$ cat src/rtl/pll_glitch_clock.sv
// pll_glitch_clock
// Qualifies PLL lock and divides the PLL clock down to the target clock.
// On an armed trigger it waits a programmable delay, then corrupts the
// target clock for a programmable number of PLL cycles in one of four modes.
// All logic runs on the rising edge of clock_in; reset is synchronous.
module pll_glitch_clock #(
    parameter int DIV_W       = 8,
    parameter int DLY_W       = 24,
    parameter int LEN_W       = 8,
    parameter int LOCK_CYCLES = 1024,
    parameter int SYNC_STAGES = 2
) (
    input  logic             clock_in,
    input  logic             reset,
    input  logic             locked,
    input  logic [DIV_W-1:0] half_period,
    input  logic [DLY_W-1:0] delay,
    input  logic [LEN_W-1:0] glitch_len,
    input  logic [1:0]       mode,
    input  logic             arm,
    input  logic             abort,
    input  logic             trigger,
    output logic             target_clock,
    output logic             glitch_active,
    output logic             ready,
    output logic             busy,
    output logic             done
);

    localparam int               LCK_W    = $clog2(LOCK_CYCLES + 1);
    localparam logic [LCK_W-1:0] LOCK_MAX = LCK_W'(LOCK_CYCLES);

    typedef enum logic [2:0] {
        WAIT_LOCK,
        IDLE,
        ARMED,
        DELAY,
        GLITCH,
        DONE
    } state_t;

    typedef enum logic [1:0] {
        MODE_LOW,
        MODE_HIGH,
        MODE_INVERT,
        MODE_FREEZE
    } glitch_mode_t;

    // ------------------------------------------------------------------
    // Lock qualifier
    // ------------------------------------------------------------------
    logic [LCK_W-1:0] lock_cnt;
    logic [LCK_W-1:0] lock_cnt_next;

    // Count consecutive locked cycles, saturating; any unlocked cycle restarts.
    always_comb begin
        lock_cnt_next = lock_cnt;
        if (!locked) begin
            lock_cnt_next = '0;
        end else if (lock_cnt != LOCK_MAX) begin
            lock_cnt_next = lock_cnt + LCK_W'(1);
        end
    end

    // Lock counter and registered ready flag.
    always_ff @(posedge clock_in) begin
        if (reset) begin
            lock_cnt <= '0;
            ready    <= 1'b0;
        end else begin
            lock_cnt <= lock_cnt_next;
            ready    <= locked && (lock_cnt_next == LOCK_MAX);
        end
    end

    // ------------------------------------------------------------------
    // Trigger synchroniser and rising-edge detector
    // ------------------------------------------------------------------
    logic [SYNC_STAGES-1:0] trig_sync;
    logic                   trig_prev;
    logic                   trig_rise;

    // Bring the asynchronous trigger into the PLL domain and register its rising edge.
    always_ff @(posedge clock_in) begin
        if (reset) begin
            trig_sync <= '0;
            trig_prev <= 1'b0;
            trig_rise <= 1'b0;
        end else begin
            trig_sync <= {trig_sync[SYNC_STAGES-2:0], trigger};
            trig_prev <= trig_sync[SYNC_STAGES-1];
            trig_rise <= trig_sync[SYNC_STAGES-1] & ~trig_prev;
        end
    end

    // ------------------------------------------------------------------
    // Target-clock divider
    // ------------------------------------------------------------------
    logic [DIV_W-1:0] div_cnt;
    logic [DIV_W-1:0] div_cnt_next;
    logic [DIV_W-1:0] hp_reg;
    logic [DIV_W-1:0] hp_next;
    logic [DIV_W-1:0] hp_eff;
    logic             div_clk;
    logic             div_clk_next;

    // A half period of zero behaves as one.
    assign hp_eff = (half_period == '0) ? DIV_W'(1) : half_period;

    // Divider next state: held cleared until qualified, half_period taken only at wrap.
    always_comb begin
        div_cnt_next = div_cnt;
        div_clk_next = div_clk;
        hp_next      = hp_reg;
        if (!locked || !ready) begin
            div_cnt_next = '0;
            div_clk_next = 1'b0;
            hp_next      = hp_eff;
        end else if (div_cnt == (hp_reg - DIV_W'(1))) begin
            div_cnt_next = '0;
            div_clk_next = ~div_clk;
            hp_next      = hp_eff;
        end else begin
            div_cnt_next = div_cnt + DIV_W'(1);
        end
    end

    // Divider registers; they keep running through a glitch so phase is kept.
    always_ff @(posedge clock_in) begin
        if (reset) begin
            div_cnt <= '0;
            div_clk <= 1'b0;
            hp_reg  <= '0;
        end else begin
            div_cnt <= div_cnt_next;
            div_clk <= div_clk_next;
            hp_reg  <= hp_next;
        end
    end

    // ------------------------------------------------------------------
    // Glitch sequencing FSM
    // ------------------------------------------------------------------
    state_t           state;
    state_t           state_next;
    logic [DLY_W-1:0] dly_lat;
    logic [DLY_W-1:0] dly_lat_next;
    logic [DLY_W-1:0] dly_cnt;
    logic [DLY_W-1:0] dly_cnt_next;
    logic [LEN_W-1:0] len_cnt;
    logic [LEN_W-1:0] len_cnt_next;
    logic [LEN_W-1:0] len_eff;
    glitch_mode_t     mode_lat;
    glitch_mode_t     mode_lat_next;

    // A glitch length of zero behaves as one.
    assign len_eff = (glitch_len == '0) ? LEN_W'(1) : glitch_len;

    // Next-state logic; losing lock overrides everything and abort beats arm.
    always_comb begin
        state_next    = state;
        dly_lat_next  = dly_lat;
        dly_cnt_next  = dly_cnt;
        len_cnt_next  = len_cnt;
        mode_lat_next = mode_lat;
        if (!locked) begin
            state_next = WAIT_LOCK;
        end else begin
            case (state)
                WAIT_LOCK: begin
                    if (ready) begin
                        state_next = IDLE;
                    end
                end
                IDLE: begin
                    if (abort) begin
                        state_next = IDLE;
                    end else if (arm) begin
                        state_next    = ARMED;
                        dly_lat_next  = delay;
                        len_cnt_next  = len_eff;
                        mode_lat_next = glitch_mode_t'(mode);
                    end
                end
                ARMED: begin
                    if (abort) begin
                        state_next = IDLE;
                    end else if (trig_rise) begin
                        state_next   = DELAY;
                        dly_cnt_next = dly_lat;
                    end
                end
                DELAY: begin
                    if (abort) begin
                        state_next = IDLE;
                    end else if (dly_cnt == '0) begin
                        state_next = GLITCH;
                    end else begin
                        dly_cnt_next = dly_cnt - DLY_W'(1);
                    end
                end
                GLITCH: begin
                    if (abort) begin
                        state_next = IDLE;
                    end else if (len_cnt <= LEN_W'(1)) begin
                        state_next = DONE;
                    end else begin
                        len_cnt_next = len_cnt - LEN_W'(1);
                    end
                end
                DONE: begin
                    state_next = IDLE;
                end
                default: begin
                    state_next = WAIT_LOCK;
                end
            endcase
        end
    end

    // FSM state and latched operation parameters.
    always_ff @(posedge clock_in) begin
        if (reset) begin
            state    <= WAIT_LOCK;
            dly_lat  <= '0;
            dly_cnt  <= '0;
            len_cnt  <= '0;
            mode_lat <= MODE_LOW;
        end else begin
            state    <= state_next;
            dly_lat  <= dly_lat_next;
            dly_cnt  <= dly_cnt_next;
            len_cnt  <= len_cnt_next;
            mode_lat <= mode_lat_next;
        end
    end

    // ------------------------------------------------------------------
    // Output registers
    // ------------------------------------------------------------------
    logic glitch_next;
    logic busy_next;
    logic done_next;
    logic target_next;

    // Outputs are decoded from the next state so they align with the state register.
    always_comb begin
        glitch_next = (state_next == GLITCH);
        busy_next   = (state_next == ARMED) || (state_next == DELAY) || (state_next == GLITCH);
        done_next   = (state_next == DONE);
        target_next = div_clk_next;
        if (!locked) begin
            target_next = 1'b0;
        end else if (glitch_next) begin
            case (mode_lat)
                MODE_LOW:    target_next = 1'b0;
                MODE_HIGH:   target_next = 1'b1;
                MODE_INVERT: target_next = ~div_clk_next;
                MODE_FREEZE: target_next = target_clock;
                default:     target_next = div_clk_next;
            endcase
        end
    end

    // Registered outputs so nothing combinational reaches the pins.
    always_ff @(posedge clock_in) begin
        if (reset) begin
            target_clock  <= 1'b0;
            glitch_active <= 1'b0;
            busy          <= 1'b0;
            done          <= 1'b0;
        end else begin
            target_clock  <= target_next;
            glitch_active <= glitch_next;
            busy          <= busy_next;
            done          <= done_next;
        end
    end

endmodule
$ cat config.mk
export PLATFORM = asap7
export DESIGN_NAME = pll_glitch_clock
export DESIGN_NICKNAME = d
export VERILOG_FILES = /design/src/rtl/pll_glitch_clock.sv
export SDC_FILE = /design/constraint.sdc
export NUM_CORES = 1
export LEC_CHECK = 0
export BUFFER_PORTS_ARGS = -buffer_cell BUFx2_ASAP7_75t_R
export CAP_MARGIN = 10
export CORE_MARGIN = 2.5
export CORE_UTILIZATION = 60
export CORNER = BC
export CTS_BUF_LIST = BUFx16f_ASAP7_75t_R
export DETAILED_ROUTE_END_ITERATION = 6
export PLACE_DENSITY_LB_ADDON = 0.05
export SYNTH_ARGS = -nofsm -noshare
export SYNTH_HDL_FRONTEND = slang
export SYNTH_SLANG_ARGS = --single-unit
export TNS_END_PERCENT = 100
$ cat constraint.sdc
# times in ps, capacitances in fF
create_clock -name clock_in -period 340 [get_ports clock_in]
set_input_delay 68 -clock clock_in [delete_from_list [all_inputs] [get_ports clock_in]]
set_output_delay 68 -clock clock_in [all_outputs]
set_load 2 [all_outputs]
==> results.py, run 1 <==
metrics = {
    "yosys": {
        "postSynthCellCount": 575,
        "synth_sequential_area_ratio": 0.3793,
        "synth_top_area_cell": "DFFHQNx1_ASAP7_75t_R",
        "adder_and_majority_gate_portion_of_the_synthesized_area": 0.001742,
        "share_of_the_synthesized_area_in_compound_gates_ao_oa_aoi_oai": 0.2570,
        "ys_top_cells_by_area": "DFFHQNx1_ASAP7_75t_R (38%), OA211x2_ASAP7_75t_R (8.1%), NAND2x1_ASAP7_75t_R (6.3%)",
        "synth_warnings": 1,
        "synth_comb_area_leader": "simple AND/OR/NAND/NOR gates",
        "per_instance_average_area_after_synthesis_sq_um": 0.1310,
        "synth.ff_latch_count": 98,
        "post_synth_instance_area_sq_um": 75.34,
        "synth_nets": 623,
        "synthSimpleGateAreaFrac": 0.2628,
        "yosysUniqueCellTypes": 33,
        "synth_largest_type_area_fraction": 0.3793,
        "yosys.area_share.xor_xnor": 0.03832,
    },
    "die": {
        "initial_core_util": 0.6271,
        "die_height_um": 16.21,
        "die_area_sq_um": 262.6,
        "die_w_um": 16.21,
        "num_rows": 40,
        "ioPinCount": 53,
        "design.core.area_sq_um": 120.1,
    },
    "layout": {
        "layout-drive-gt1-share": 0.3366,
        "number_of_antenna_cells_inserted": 0,
        "layout_top_registers": "dly_cnt: 24 flops, dly_lat: 24 flops, lock_cnt: 11 flops",
        "most_common_library_cell_in_the_layout_ignoring_fill_and_taps": "DFFHQNx1_ASAP7_75t_R",
        "layout_common_cells": "DFFHQNx1_ASAP7_75t_R (98), NAND2x1_ASAP7_75t_R (54), OA211x2_ASAP7_75t_R (52), BUFx2_ASAP7_75t_R (52), AND3x1_ASAP7_75t_R (45)",
        "num-nets-final": 658,
        "design_area_sq_um": 83.11,
        "layout-area-overhead-vs-synth_pct": 10.32,
        "post_route_insts_no_fill": 695,
    },
    "setup_path": {
        "slowest_delay_ps": 50,
        "max_fo_critical_path": 28,
        "worst-endpoint-required_ps": 365,
        "critical_path_arrival_ps": 312,
        "crit_path_cells": "AND4x1 -> AND5x1 -> NAND3x1 -> AOI211x1 -> NOR3x2 -> BUFx3 -> AO21x1 -> AOI21x1",
        "worst_path_dominant_cell_family": "simple AND/OR/NAND/NOR gates",
        "crit_slowest_cell": "DFFHQNx1_ASAP7_75t_R",
        "path_buf_inv": 1,
        "critical_path.endpoint_type": "flip-flop",
        "cp-start-kind": "flip-flop",
        "worstSetupPathType": "reg2reg",
    },
    "grt": {
        "grt_pass1_wl_um": 2346,
        "grt_start_max_net_pins": 66,
        "overflow": 0,
        "first_global_vias": 4996,
        "grt_use_total": 0.06687,
    },
    "timing": {
        "finalSetupViolations": 0,
        "tightestPinTransition_ps": 136.4,
        "period_share": 0.8426,
        "setup_slack_ps": 53.53,
        "fmax_mhz": 3491,
        "finClkSkew_ps": 3.213,
        "timing.final.crit_period_ps": 286.5,
        "worst_hold_slack_ps": 34.65,
        "grt_setup_unrepaired": "no",
        "setup_total_negative_slack_ps": 0,
        "max_slew_margin": 0.5738,
        "final-max-slew-violation-count": 0,
        "finalHoldViolations": 0,
    },
    "cts": {
        "clock_latency_ps": 39,
        "number_of_clock_buffers_inserted_by_tritoncts": 9,
        "htree_levels": 3,
        "clk_pin_slew_worst_paths_ps": 10,
        "cts_tree": "done",
        "cts_max_path_buffers": 2,
        "postCtsSetupRepairBufs": 0,
        "ctsRootBufferMaster": "BUFx16f_ASAP7_75t_R",
        "clkSinkCount": 98,
        "post_cts_hold_buffer_count": 0,
        "post_cts_resize_count": 0,
    },
    "drt": {
        "antenna_left": 0,
        "drc_errors": 0,
        "drt-wirelength-per-cell_um": 2.105,
        "detail_route.iter0.violations": 120,
        "via_count": 5343,
        "finalWirelength_um": 1463,
        "first_pass_iters": 4,
        "via_cell_ratio": 7.688,
    },
    "place": {
        "port-buffer-count": 52,
        "dp.cells": 679,
        "routabilityCongestion": 0.5224,
        "placement.setup.worst_slack_ps": 49.05,
        "post_dp_cell_area_sq_um": 79.53,
        "hpwl_dp_um": 1046,
    },
    "power_and_ir_drop": {
        "power_per_cell_area_nw_per_um2": 11290,
        "ir_drop_v": 0.01092,
        "p_leak_uw": 0.05619,
    },
    "flow_run": {
        "maxCapViolations": 0,
    },
    "status": {
        "run_status": "completed",
    },
    "worst_hold_path": {
        "min_path_type": "reg2reg",
    },
}
[cells in the mapped netlist]
cell	n
AND2x2_ASAP7_75t_R	19
AND3x1_ASAP7_75t_R	45
AND4x1_ASAP7_75t_R	20
AND5x1_ASAP7_75t_R	8
AND5x2_ASAP7_75t_R	3
AO21x1_ASAP7_75t_R	43
AO21x2_ASAP7_75t_R	1
AO22x1_ASAP7_75t_R	1
AO31x2_ASAP7_75t_R	1
AO32x1_ASAP7_75t_R	10
AOI211x1_ASAP7_75t_R	8
AOI21x1_ASAP7_75t_R	15
AOI22x1_ASAP7_75t_R	1
BUFx2_ASAP7_75t_R	32
BUFx3_ASAP7_75t_R	5
BUFx6f_ASAP7_75t_R	1
DFFHQNx1_ASAP7_75t_R	98
INVx1_ASAP7_75t_R	38
MAJx2_ASAP7_75t_R	1
NAND2x1_ASAP7_75t_R	54
NAND3x1_ASAP7_75t_R	2
NOR2x1_ASAP7_75t_R	18
NOR3x2_ASAP7_75t_R	1
OA211x2_ASAP7_75t_R	52
OA21x2_ASAP7_75t_R	22
OAI21x1_ASAP7_75t_R	19
OAI22x1_ASAP7_75t_R	1
OR2x2_ASAP7_75t_R	12
OR3x1_ASAP7_75t_R	19
OR4x1_ASAP7_75t_R	6
OR5x1_ASAP7_75t_R	1
XNOR2x2_ASAP7_75t_R	10
XOR2x2_ASAP7_75t_R	8
[per-layer routing]
layer  wire length (um)  track usage  share of wire  vias to the layer above
M6                    0            0              0                        0
M5                   59      0.02016          0.040                        0
M2                  560       0.1444           0.38                     2901
M4                  132      0.02693          0.090                       50
M1                    -            -              -                     2135
M3                  710       0.1336           0.49                      257
M7                    0            0              0                        -
[metrics by stage]
stage,power (uW),utilization
floorplan,485.4,-
global placement,500.1,0.6620
detailed placement,500.7,0.6620
CTS,941.8,0.6917
global route,956.0,0.6917
finish,938.2,0.6917
[logic make-up (layout without fill, tap and decap cells)]
| kind of cell | count (synthesis) | in the layout |
|---|---|---|
| compound gates | 174 | 174 |
| xor+xnor | 18 | 18 |
| fa+ha+maj | 1 | 1 |
| buf+inv | 76 | 116 |
| flops | 98 | 98 |
| simple gates | 208 | 208 |
[area by class of cell]
type                            instances  area [sq um]
Multi-Input combinational cell        401         42.18
Timing Repair Buffer                   62         4.782
Sequential cell                        98         28.58
Clock inverter                          6        0.3645
Inverter                               38         1.662
Fill cell                             625         37.03
Tap cell                               80         2.333
Clock buffer                           10         3.208
[final timing paths]
check	start	to	slack (ps)	cells after the start
max	dly_cnt[12]	dly_cnt[21]	54	8
min	trig_sync[0]	trig_sync[1]	35	1
max reg2reg	dly_cnt[12]	dly_cnt[21]	54	8
min reg2reg	trig_sync[0]	trig_sync[1]	35	1
[worst register-to-register path: stages (launching register included)]
cell                  delay (ps)
DFFHQNx1_ASAP7_75t_R          50
AND4x1_ASAP7_75t_R            34
AND5x1_ASAP7_75t_R            34
NAND3x1_ASAP7_75t_R           11
AOI211x1_ASAP7_75t_R          27
NOR3x2_ASAP7_75t_R            50
BUFx3_ASAP7_75t_R             38
AO21x1_ASAP7_75t_R            20
AOI21x1_ASAP7_75t_R            9
[power breakdown]
| part | internal, uW | switching, uW |
|---|---|---|
| Combinational | 23.6 | 22.1 |
| Sequential | 439 | 4.34 |
| Clock | 273 | 177 |
No activity file was read; power rests on OpenSTA's default activity.
==> inputs of run 2 (changes only) <==
--- a/config.mk
+++ b/config.mk
@@ -8,7 +8,7 @@
 export BUFFER_PORTS_ARGS = -buffer_cell BUFx2_ASAP7_75t_R
 export CAP_MARGIN = 10
 export CORE_MARGIN = 2.5
-export CORE_UTILIZATION = 60
+export CORE_UTILIZATION = 54
 export CORNER = BC
 export CTS_BUF_LIST = BUFx16f_ASAP7_75t_R
 export DETAILED_ROUTE_END_ITERATION = 6
==> constraint.sdc (replaced) <==
# times in ps, capacitances in fF
create_clock -name clock_in -period 242 [get_ports clock_in]
set_input_delay 48.4 -clock clock_in [delete_from_list [all_inputs] [get_ports clock_in]]
set_output_delay 48.4 -clock clock_in [all_outputs]
set_load 2 [all_outputs]
==> results.py, run 2 (synthesis gave the netlist of run 1 again) <==
metrics = {
    "status": {
        "run_status": "completed",
    },
    "setup_path": {
        "rr_startpoint": "dly_cnt[12]",
        "worstReg2RegEnd": "dly_cnt[0]",
        "r2r.worst_path.cells": 8,
        "critical_path.endpoint_type": "flip-flop",
        "reg2reg_slack_ps": 2,
        "critical_path_arrival_ps": 273,
        "worst-endpoint-required_ps": 276,
        "max_fo_critical_path": 16,
        "worstSetupPathType": "reg2reg",
        "cp-start-kind": "flip-flop",
    },
    "grt": {
        "first_global_vias": 5340,
        "grt_pass1_wl_um": 2473,
        "overflow": 0,
        "grt_use_total": 0.06607,
        "grt_start_max_net_pins": 66,
    },
    "timing": {
        "finalHoldViolations": 0,
        "timing.final.crit_period_ps": 239.6,
        "finalSetupViolations": 0,
        "tightestPinTransition_ps": 87.05,
        "worst_hold_slack_ps": 24.10,
        "finClkSkew_ps": 4.183,
        "period_share": 0.9899,
        "final-max-slew-violation-count": 0,
        "max_slew_margin": 0.7280,
        "fmax_mhz": 4174,
        "grt_setup_unrepaired": "yes",
    },
    "drt": {
        "via_cell_ratio": 7.258,
        "drt-wirelength-per-cell_um": 1.988,
        "finalWirelength_um": 1541,
        "first_pass_iters": 4,
        "antenna_left": 0,
        "drc_errors": 0,
        "via_count": 5625,
        "detail_route.iter0.violations": 130,
    },
    "place": {
        "port-buffer-count": 52,
        "routabilityCongestion": 0.5302,
        "hpwl_dp_um": 1139,
    },
    "layout": {
        "num-nets-final": 732,
        "multi_input_combinational_cell_area_sq_um": 42.18,
        "most_common_library_cell_in_the_layout_ignoring_fill_and_taps": "DFFHQNx1_ASAP7_75t_R",
        "layout_top_registers": "dly_cnt: 24 flops, dly_lat: 24 flops, lock_cnt: 11 flops",
        "layout-area-overhead-vs-synth_pct": 19.64,
        "sequential_cell_area_sq_um": 28.61,
        "number_of_antenna_cells_inserted": 0,
        "fill_cells": 712,
        "layout-drive-gt1-share": 0.4122,
        "layout_common_cells": "DFFHQNx1_ASAP7_75t_R (96), BUFx3_ASAP7_75t_R (76), NAND2x1_ASAP7_75t_R (54), OA211x2_ASAP7_75t_R (52), BUFx2_ASAP7_75t_R (52)",
    },
    "cts": {
        "clkSinkCount": 98,
        "number_of_clock_buffers_inserted_by_tritoncts": 9,
        "cts_max_path_buffers": 2,
        "clock_latency_ps": 40,
        "cts_tree": "done",
        "clk_pin_slew_worst_paths_ps": 9,
        "htree_levels": 3,
        "ctsRootBufferMaster": "BUFx16f_ASAP7_75t_R",
    },
    "die": {
        "num_rows": 43,
        "initial_core_util": 0.5512,
        "ioPinCount": 53,
        "die_height_um": 16.81,
        "die_area_sq_um": 282.6,
        "design.core.area_sq_um": 136.7,
        "die_w_um": 16.81,
    },
    "power_and_ir_drop": {
        "p_leak_uw": 0.06690,
        "totalPowerFinal_uw": 1325,
        "ir_drop_v": 0.006265,
        "power_per_cell_area_nw_per_um2": 14700,
    },
    "worst_hold_path": {
        "hold-path-endpoint": "trig_sync[0]",
        "timing.hold.worst.start": "trigger",
        "min_path_cells": 2,
        "min_path_type": "in2reg",
    },
    "flow_run": {
        "maxCapViolations": 0,
    },
}
## run 2: worst max-delay path, stage by stage (launching register included)
cell and delay, ps:
DFFHQNx1_ASAP7_75t_R 43, AND5x1_ASAP7_75t_R 37, AND5x1_ASAP7_75t_R 31, AO21x1_ASAP7_75t_R 14, AO21x2_ASAP7_75t_R 19, NOR3x2_ASAP7_75t_R 15
BUFx6f_ASAP7_75t_R 20, OA211x2_ASAP7_75t_R 30, OR3x1_ASAP7_75t_R 20
## run 2: final cells by class
cell class	count	share of cell area
clock buffer	10	0.03559
multi-input combinational	401	0.4680
tap	86	0.02782
inverter	38	0.01844
timing repair buffer	136	0.1288
sequential	98	0.3174
clock inverter	6	0.004044
## run 2: power by group
part / internal [uW] / switching [uW]
registers: 617 / 4.13
logic: 38.5 / 34.2
clock network: 383 / 249
## run 2: worst max-delay path by stage
stage,startpoint,end,slack [ps]
finish,dly_cnt[12],dly_cnt[0],2
global route,len_cnt[2],dly_cnt[12],-2
CTS,dly_cnt[20],dly_cnt[12],4
detailed placement,arm,dly_cnt[0],1
global placement,arm,dly_cnt[0],6
floorplan,dly_cnt[12],dly_cnt[10],0.4
## run 2: per-layer routing
metal,wire length [um],vias up,global-route usage
M7,0,-,0
M6,0,0,0
M5,53,0,0.01674
M4,133,49,0.02598
M3,765,265,0.1367
M2,590,3028,0.1400
M1,-,2283,-
## run 2: repair_timing
item | CTS | global route
setup endpoints to repair | 0 | 17
hold buffers | 0 | 0
resized for setup | 0 | 1
setup buffers | 0 | 6
## run 2: stage by stage
stage	std cells	utilization	setup TNS [ps]	setup WS [ps]	cell area, sq um
after floorplan	575	-	0	0.3717	75.38
after global placement	753	0.6290	0	5.592	85.96
after detailed placement	753	0.6290	0	1.373	85.96
after CTS	769	0.6551	0	3.567	89.54
after global routing	775	0.6595	-5.357	-1.962	90.13
final	775	0.6595	0	2.434	90.13
==> inputs of run 3 (changes only) <==
--- a/config.mk
+++ b/config.mk
@@ -12,6 +12,7 @@
 export CORNER = BC
 export CTS_BUF_LIST = BUFx16f_ASAP7_75t_R
 export DETAILED_ROUTE_END_ITERATION = 6
+export GPL_TIMING_DRIVEN = 0
 export PLACE_DENSITY_LB_ADDON = 0.05
 export SYNTH_ARGS = -nofsm -noshare
 export SYNTH_HDL_FRONTEND = slang
==> results.py, run 3 (synthesis gave the netlist of run 1 again) <==
metrics = {
    "worst_hold_path": {
        "min_path_type": "in2reg",
        "min_path_cells": 2,
    },
    "drt": {
        "detail_route.iter0.violations": 162,
        "via_count": 5661,
        "drt-wirelength-per-cell_um": 2.223,
        "finalWirelength_um": 1674,
        "first_pass_iters": 3,
        "m4_wirelength_um": 139,
        "dr_wl_m3_um": 853,
        "antenna_left": 0,
        "via_cell_ratio": 7.518,
        "wire_length_the_detailed_router_placed_on_m2_um": 621,
        "drc_errors": 0,
    },
    "setup_path": {
        "crit_top_cell": "AOI211x1_ASAP7_75t_R",
        "cp-start-kind": "flip-flop",
        "critical_path.endpoint_type": "flip-flop",
        "timing.critical_path.depth": 8,
        "critical_path_arrival_ps": 277,
        "r2r.worst_path.cells": 8,
        "slowest_delay_ps": 49,
        "worstSetupPathType": "reg2reg",
        "worst-endpoint-required_ps": 267,
        "worst_path_dominant_cell_family": "simple AND/OR/NAND/NOR gates",
        "path_buf_inv": 1,
        "crit_path_cells": "AND4x1 -> AND5x1 -> NAND3x1 -> AOI211x1 -> NOR3x2 -> BUFx6f -> OA211x2 -> AOI211x1",
        "crit_slowest_cell": "DFFHQNx2_ASAP7_75t_R",
        "max_fo_critical_path": 6,
    },
    "cts": {
        "clkSinkCount": 98,
        "cts_tree": "done",
        "clock_latency_ps": 40,
        "htree_levels": 3,
        "number_of_clock_buffers_inserted_by_tritoncts": 9,
        "cts_max_path_buffers": 2,
        "clk_pin_slew_worst_paths_ps": 11,
        "ctsRootBufferMaster": "BUFx16f_ASAP7_75t_R",
    },
    "place": {
        "dp.cells": 711,
        "placement.setup.worst_slack_ps": -19.44,
        "hpwl_dp_um": 1218,
        "port-buffer-count": 50,
        "routabilityCongestion": 0.5342,
    },
    "layout": {
        "post_route_insts_no_fill": 753,
        "layout_top_registers": "dly_cnt: 24 flops, dly_lat: 24 flops, lock_cnt: 11 flops",
        "layout-drive-gt1-share": 0.4123,
        "num-nets-final": 710,
        "most_common_library_cell_in_the_layout_ignoring_fill_and_taps": "DFFHQNx1_ASAP7_75t_R",
        "layout-area-overhead-vs-synth_pct": 16.88,
        "number_of_antenna_cells_inserted": 0,
        "layout_common_cells": "DFFHQNx1_ASAP7_75t_R (89), BUFx2_ASAP7_75t_R (79), NAND2x1_ASAP7_75t_R (54), OA211x2_ASAP7_75t_R (52), AND3x1_ASAP7_75t_R (44)",
    },
    "grt": {
        "grt_use_total": 0.07165,
        "grt_pass1_wl_um": 2627,
        "first_global_vias": 5325,
        "overflow": 0,
        "grt_start_max_net_pins": 16,
    },
    "power_and_ir_drop": {
        "power_per_cell_area_nw_per_um2": 14660,
        "p_leak_uw": 0.06315,
        "ir_drop_v": 0.008779,
        "totalPowerFinal_uw": 1290,
    },
    "status": {
        "failing_checks": "negative setup slack",
        "run_status": "complete, but fails checks",
    },
    "timing": {
        "max_slew_margin": 0.8381,
        "final-max-slew-violation-count": 0,
        "grt_setup_unrepaired": "yes",
        "setup_slack_ps": -9.467,
        "worst_hold_slack_ps": 23.76,
        "fmax_mhz": 3977,
        "finClkSkew_ps": 4.526,
        "finalSetupViolations": 22,
        "period_share": 1.039,
        "setup_total_negative_slack_ps": -126.5,
        "finalHoldViolations": 0,
        "tightestPinTransition_ps": 51.80,
        "timing.final.crit_period_ps": 251.5,
    },
    "die": {
        "ioPinCount": 53,
        "initial_core_util": 0.5512,
        "die_height_um": 16.81,
        "num_rows": 43,
        "die_w_um": 16.81,
        "design.core.area_sq_um": 136.7,
        "die_area_sq_um": 282.6,
    },
    "flow_run": {
        "maxCapViolations": 0,
    },
}
[run 3: cell types whose count changed in the layout (fill, tap and decap cells not counted), moves of 2 or more]
| cell | before | now |
|---|---|---|
| AND4x1_ASAP7_75t_R | 20 | 18 |
| DFFHQNx2_ASAP7_75t_R | 2 | 9 |
| INVx3_ASAP7_75t_R | 1 | 3 |
| BUFx3_ASAP7_75t_R | 76 | 24 |
| BUFx2_ASAP7_75t_R | 52 | 79 |
| AND4x2_ASAP7_75t_R | 0 | 2 |
| BUFx4f_ASAP7_75t_R | 0 | 2 |
| DFFHQNx1_ASAP7_75t_R | 96 | 89 |
[run 3: area by class of cell]
| type | instances | area [sq um] |
|---|---|---|
| inverter | 38 | 1.677 |
| clock inverter | 7 | 0.4374 |
| buffer | 37 | 3.222 |
| multi-input combinational | 401 | 42.31 |
| tap | 86 | 2.508 |
| fill | 733 | 48.62 |
| timing repair buffer | 77 | 6.299 |
| clock buffer | 9 | 2.887 |
| sequential | 98 | 28.71 |
[run 3: routing by layer]
layer	global-route usage	up-vias	share of wire
M1	-	2239	-
M2	0.1477	3104	0.37
M3	0.1518	271	0.51
M4	0.02515	47	0.083
M5	0.02132	0	0.036
M6	0	0	0
M7	0	-	0
[run 3: final timing paths]
kind,start,to,slack [ps]
max reg2reg,dly_cnt[12],dly_cnt[10],-9
min reg2reg,trig_sync[1],trig_prev,34
min,trigger,trig_sync[0],24
max,dly_cnt[12],dly_cnt[10],-9
[run 3: power by group]
group	internal, uW	total [uW]	switching (uW)	leakage [uW]
Sequential	617	622	5.40	0.0165
Clock	348	599	251	0.00320
Combinational	35.7	69.2	33.5	0.0434
[run 3: through the flow]
stage | area, sq um | utilization
3_5_place_dp | 81.53 | 0.5965
6_report | 88.05 | 0.6442
2_1_floorplan | 75.38 | -
4_1_cts | 86.87 | 0.6356
3_3_place_gp | 81.53 | 0.5965
5_1_grt | 88.05 | 0.6442
[run 3: repair_timing]
| item | in CTS | in global routing |
|---|---|---|
| setup endpoints to repair | 41 | 40 |
| gates resized for setup | 25 | 6 |
| setup buffers | 15 | 11 |
| pin swaps | 14 | 7 |
| cloned | 1 | 0 |
| hold buffers | 0 | 0 |
